<file path="src/rtl/mem_responder.sv">
// Single-port synchronous memory responder with a power-on/requested clear sweep.
// Optional parity storage and checking is enabled by defining MEM_RESPONDER_PARITY_EN.
module mem_responder #(
  parameter int ADDR_WIDTH = 5,
  parameter int DATA_WIDTH = 8
) (
  input  logic                  clk,
  input  logic                  rst,
  input  logic                  read,
  input  logic                  write,
  input  logic [ADDR_WIDTH-1:0] addr,
  input  logic [DATA_WIDTH-1:0] data_in,
  output logic [DATA_WIDTH-1:0] data_out,
  output logic                  rd_valid,
  input  logic                  clear,
  output logic                  busy,
  output logic                  parity_err
);

  localparam int DEPTH = 1 << ADDR_WIDTH;
  localparam logic [ADDR_WIDTH-1:0] PTR_LAST = ADDR_WIDTH'(DEPTH - 1);

  localparam logic [0:0] ST_CLEAR = 1'b0;
  localparam logic [0:0] ST_IDLE  = 1'b1;

  logic [0:0]            state;
  logic [ADDR_WIDTH-1:0] ptr;
  logic [DATA_WIDTH-1:0] mem [DEPTH];

  // Bus semantics: read/write are single-cycle requests sampled at posedge and
  // accepted only in IDLE without clear; there is no stall, a busy cycle drops them.
  // read&write writes and returns data_in; a plain read returns data one cycle later.
  logic                  idle_req;
  logic                  acc_write;
  logic                  acc_read;
  logic                  mem_we;
  logic [ADDR_WIDTH-1:0] mem_waddr;
  logic [DATA_WIDTH-1:0] mem_wdata;

  always_comb begin
    idle_req  = (state == ST_IDLE) && !clear && !rst;
    acc_write = idle_req && write;
    acc_read  = idle_req && read && !write;
    mem_we    = 1'b0;
    mem_waddr = addr;
    mem_wdata = data_in;
    if (!rst) begin
      if (state == ST_CLEAR) begin
        mem_we    = 1'b1;
        mem_waddr = ptr;
        mem_wdata = '0;
      end else if (acc_write) begin
        mem_we = 1'b1;
      end
    end
  end

  assign busy = (state == ST_CLEAR);

  always_ff @(posedge clk) begin
    if (mem_we) mem[mem_waddr] <= mem_wdata;
  end

  always_ff @(posedge clk) begin
    if (rst) begin
      state    <= ST_CLEAR;
      ptr      <= '0;
      data_out <= '0;
      rd_valid <= 1'b0;
    end else begin
      rd_valid <= 1'b0;
      case (state)
        ST_CLEAR: begin
          // Pointer leaves through the state exit, never by wrapping.
          if (ptr == PTR_LAST) begin
            state <= ST_IDLE;
            ptr   <= '0;
          end else begin
            ptr <= ptr + ADDR_WIDTH'(1);
          end
        end
        default: begin
          if (clear) begin
            state <= ST_CLEAR;
            ptr   <= '0;
          end else if (acc_write && read) begin
            data_out <= data_in;
            rd_valid <= 1'b1;
          end else if (acc_read) begin
            data_out <= mem[addr];
            rd_valid <= 1'b1;
          end
        end
      endcase
    end
  end

`ifdef MEM_RESPONDER_PARITY_EN
  logic par_mem [DEPTH];

  always_ff @(posedge clk) begin
    if (mem_we) par_mem[mem_waddr] <= (state == ST_CLEAR) ? 1'b0 : ^data_in;
  end

  always_ff @(posedge clk) begin
    if (rst) begin
      parity_err <= 1'b0;
    end else if (acc_write && read) begin
      parity_err <= 1'b0;
    end else if (acc_read) begin
      parity_err <= par_mem[addr] != ^mem[addr];
    end
  end
`else
  assign parity_err = 1'b0;
`endif

endmodule

</file>
<file path="config.mk">
export PLATFORM = asap7
export DESIGN_NAME = mem_responder
export DESIGN_NICKNAME = d
export VERILOG_FILES = /design/src/rtl/mem_responder.sv
export SDC_FILE = /design/constraint.sdc
export NUM_CORES = 1
export LEC_CHECK = 0
export BUFFER_PORTS_ARGS = -buffer_cell BUFx4_ASAP7_75t_R
export CAP_MARGIN = 20
export CORE_ASPECT_RATIO = 0.8
export CORE_MARGIN = 1
export CORE_UTILIZATION = 38
export CORNER = BC
export DETAILED_ROUTE_END_ITERATION = 8
export MAX_ROUTING_LAYER = M5
export PLACE_DENSITY_LB_ADDON = 0.08
export SLEW_MARGIN = 20
export SYNTH_ARGS = -nofsm -noshare
export SYNTH_HDL_FRONTEND = slang
export SYNTH_SLANG_ARGS = --single-unit
</file>
<file path="constraint.sdc">
# times in ps, capacitances in fF
create_clock -name clk -period 390 [get_ports clk]
set_clock_uncertainty 5 [all_clocks]
set_input_delay 78 -clock clk [delete_from_list [all_inputs] [get_ports clk]]
set_output_delay 78 -clock clk [all_outputs]
set_load 1 [all_outputs]
</file>
==> summary.txt <==
Outcome
  • Status: complete, no violations

Logic synthesis
  • Syn Nets: 1,557
  • Proportion of synthesized chip area in sequential cells: about two fifths
  • Synthesized instance count: between 1,500 and 2,000
  • #FFs+latches synth: approximately 270
  • Synth warnings: 1
  • Top post-synthesis cells by count: NAND2x1, DFFHQNx1, INVx1
  • Post-synthesis cell type count: 43
  • Primary FF master, synth: DFFHQNx1
  • Synth top area cells: DFFHQNx1, NAND2x1, OA211x2
  • Leading area contributor after synthesis: DFFHQNx1
  • Most common cell in the netlist: NAND2x1
  • Synthesized area: a little under 200 um2
  • Area share of the largest cell type after synthesis: between 40 and 50%
  • Post-synth ARST share: 0%
  • Syn_area_per_cell: 0.1279 um2

Final layout
  • # diodes: 0
  • Fraction of layout cells with a size suffix above 1: between 20% and 30%
  • Fill cells: about 2,500
  • Nets: 1,498
  • Multi-input logic area: about 100 um2
  • Final core utilization: approximately two fifths
  • Layout overhead on the synthesized area: 3.015%
  • Register area: about 80 um2

Worst hold path
  • Worst Hold End: ptr[0]
  • Hold Crit Class: primary input to register
  • Min-delay src: rst
  • Worst Hold Depth: 2

Critical path
  • Critical path arrival: ~360 ps
  • R2R Path End: mem[6][3]
  • WP buf/inv: 1
  • Crit end category: register
  • Crit path max fanout: 15
  • CP required: approximately 440 ps
  • CP Launch Type: register
  • Worst R2R Start: state
  • Flop2flop setup slack: a little under 80 ps
  • Depth of the most critical reg-to-reg path: 6
  • Max stage delay cell, worst path: DFFHQNx1
  • Crit path cell chain: BUFx6f -> AO21x1 -> AO22x1 -> OR3x1 -> NAND2x1 -> OA21x2
  • Slowest cell delay on critical path: roughly 73 ps
  • Critical path's top delay family: compound AO/OA/AOI/OAI gates
  • Crit Path Category: register to register

Routing
  • WL M2: roughly 2600 um
  • Via count: around 13,000
  • Post-route ant nets: 0
  • Pre-Repair DR Iteration Count: 4
  • M3 wire len: between 1500 and 2000 um
  • DRC Markers: 0
  • Starting DRC count in detailed routing: approximately 280
  • WL M4: ~330 um
  • Vias/cell: between 7 and 8
  • Post-Route WL: 4960 um
  • Wirelength per Cell: just under 3 um

GRT
  • Gr usage total: roughly an eighth
  • First-pass GRT wire length: 7180 um
  • Vias in the first global route: around 11,000
  • Largest net degree at the start of global routing: 50
  • Total gr overflow: 0

Placement
  • RD Place Congestion: between 0.6 and 0.7
  • Port-buffer cells: 27
  • HPWL after DPL: ~3300 um
  • Dpl ws: 42.92 ps

Pwr
  • Pleak: 130.3 nW
  • Sw Pwr: roughly 0.00085 W
  • P_int: 0.002298 W
  • Clock Power Share: 26.5%
  • Sw frac: 27.03%
  • Sequential power share: a little over half
  • Cell Pwr Density: roughly 16,000 mW/mm2
  • Logic pwr share: between 20% and 30%
  • Peak supply drop: ~4.7 mV

Clocking
  • Clock Sinks: 271
  • H-tree depth: 1
  • CTS tree: built
  • Worst-path clk slew: 14 ps
  • Hold Buf Count CTS: 0
  • Max Root-Sink Buffers: 3
  • CTS buffer count: 16
  • PostCTS Resize Cnt: 0
  • Clock latency at the later pin of the worst-skew pair: 69 ps
  • Root Buffer: BUFx8
  • Post-CTS Setup Inserts: 0

STA
  • Final setup viols: 0
  • Crit share post-route: about four fifths
  • Final setup margin: a little under 80 ps
  • Post-layout min period: approximately 310 ps
  • Final Slew Violations: 0
  • Fin. Hold Viols: 0
  • Setup TNS Final: 0 ps
  • FMAX: 3195 MHz
  • RSZ-0062 raised after global routing: no
  • Slew HR: 52.04%
  • Worst slew pin tran: approximately 150 ps

Die
  • Die Y-Extent: between 20 and 25 um
  • Core ar.: a little over 500 um2
  • FP Rows: 75
  • Die X: roughly 27 um
  • Initial Util: a little under two fifths
  • Ports: 29
  • Full die area: between 600 and 700 um2

Run
  • Max-cap violations: 0
==> worst max-delay path by stage <==
stage / start / to / cells past startpoint
global route: state / mem[6][3] / 6
global placement: rst / mem[6][3] / 7
finish: state / mem[6][3] / 6
floorplan: addr[2] / mem[6][3] / 11
CTS: state / mem[6][3] / 6
detailed placement: rst / mem[6][3] / 7
==> cell families after synthesis <==
group / Yosys count / share of synthesized area, %
simple gates: 523 / 23.78
compound gates: 475 / 26.68
flops: 271 / 40.15
buf+inv: 262 / 8.799
xor+xnor: 7 / 0.5777
other cells: 1 / 0.02222
==> per-stage QoR <==
stage | cell area (um2) | power (W) | cells | hold slack (ps)
after floorplan | 196.8 | 0.002269 | 1539 | 28.33
final | 202.8 | 0.003150 | 1676 | 29.28
after global routing | 202.8 | 0.003236 | 1676 | 28.43
after CTS | 202.8 | 0.003162 | 1676 | 27.65
after detailed placement | 196.3 | 0.002349 | 1650 | 29.63
after global placement | 196.3 | 0.002347 | 1650 | 29.15
==> layout make-up <==
cell class / instances / area share, %
inverters: 129 / 2.840
flip-flops and latches: 271 / 38.97
tie cells: 1 / 0.02157
clock buffers: 24 / 3.070
clock inverters: 2 / 0.1007
well taps: 188 / 2.703
multi-input cells: 1005 / 49.54
repair buffers: 56 / 2.754
==> cell usage in the layout (no fill, tap or decap), types with 6 or more instances in the layout <==
cell / Yosys / routed
NOR2x1: 65 / 65
OA211x2: 115 / 115
INVx1: 126 / 126
AND2x2: 57 / 57
BUFx16f: 0 / 14
BUFx4: 0 / 27
AO32x1: 8 / 8
DFFHQNx1: 271 / 271
OR2x2: 9 / 9
AND3x1: 6 / 6
OR3x1: 59 / 59
OA21x2: 114 / 114
BUFx3: 34 / 24
OR4x1: 21 / 21
AO221x1: 6 / 6
OAI21x1: 97 / 97
AO22x1: 6 / 6
NAND2x1: 291 / 291
AO21x1: 99 / 99
==> power by group through the flow <==
stage / Combinational [W] / Sequential [W] / Clock [W]
after CTS: 0.000674 / 0.00164 / 0.000844
final: 0.000675 / 0.00164 / 0.000834
after global routing: 0.000709 / 0.00165 / 0.000874
after global placement: 0.000668 / 0.00168 / 0
after detailed placement: 0.000671 / 0.00168 / 0
after floorplan: 0.000605 / 0.00166 / 0
==> routing by layer <==
| metal | global-route usage, % | share of wire [%] | vias up |
|---|---|---|---|
| M7 | - | 0 | - |
| M6 | - | 0 | 0 |
| M5 | 1.029 | 1.4 | 0 |
| M4 | 1.755 | 6.7 | 44 |
| M3 | 15.84 | 40 | 567 |
| M2 | 28.10 | 52 | 7514 |
| M1 | - | - | 5036 |
==> registers in the layout, indices dropped and copies added (netlist names) <==
signal,cells
data_out,8
mem,256
ptr,5
rd_valid,1
state,1
No activity file was read; power rests on OpenSTA's default activity.
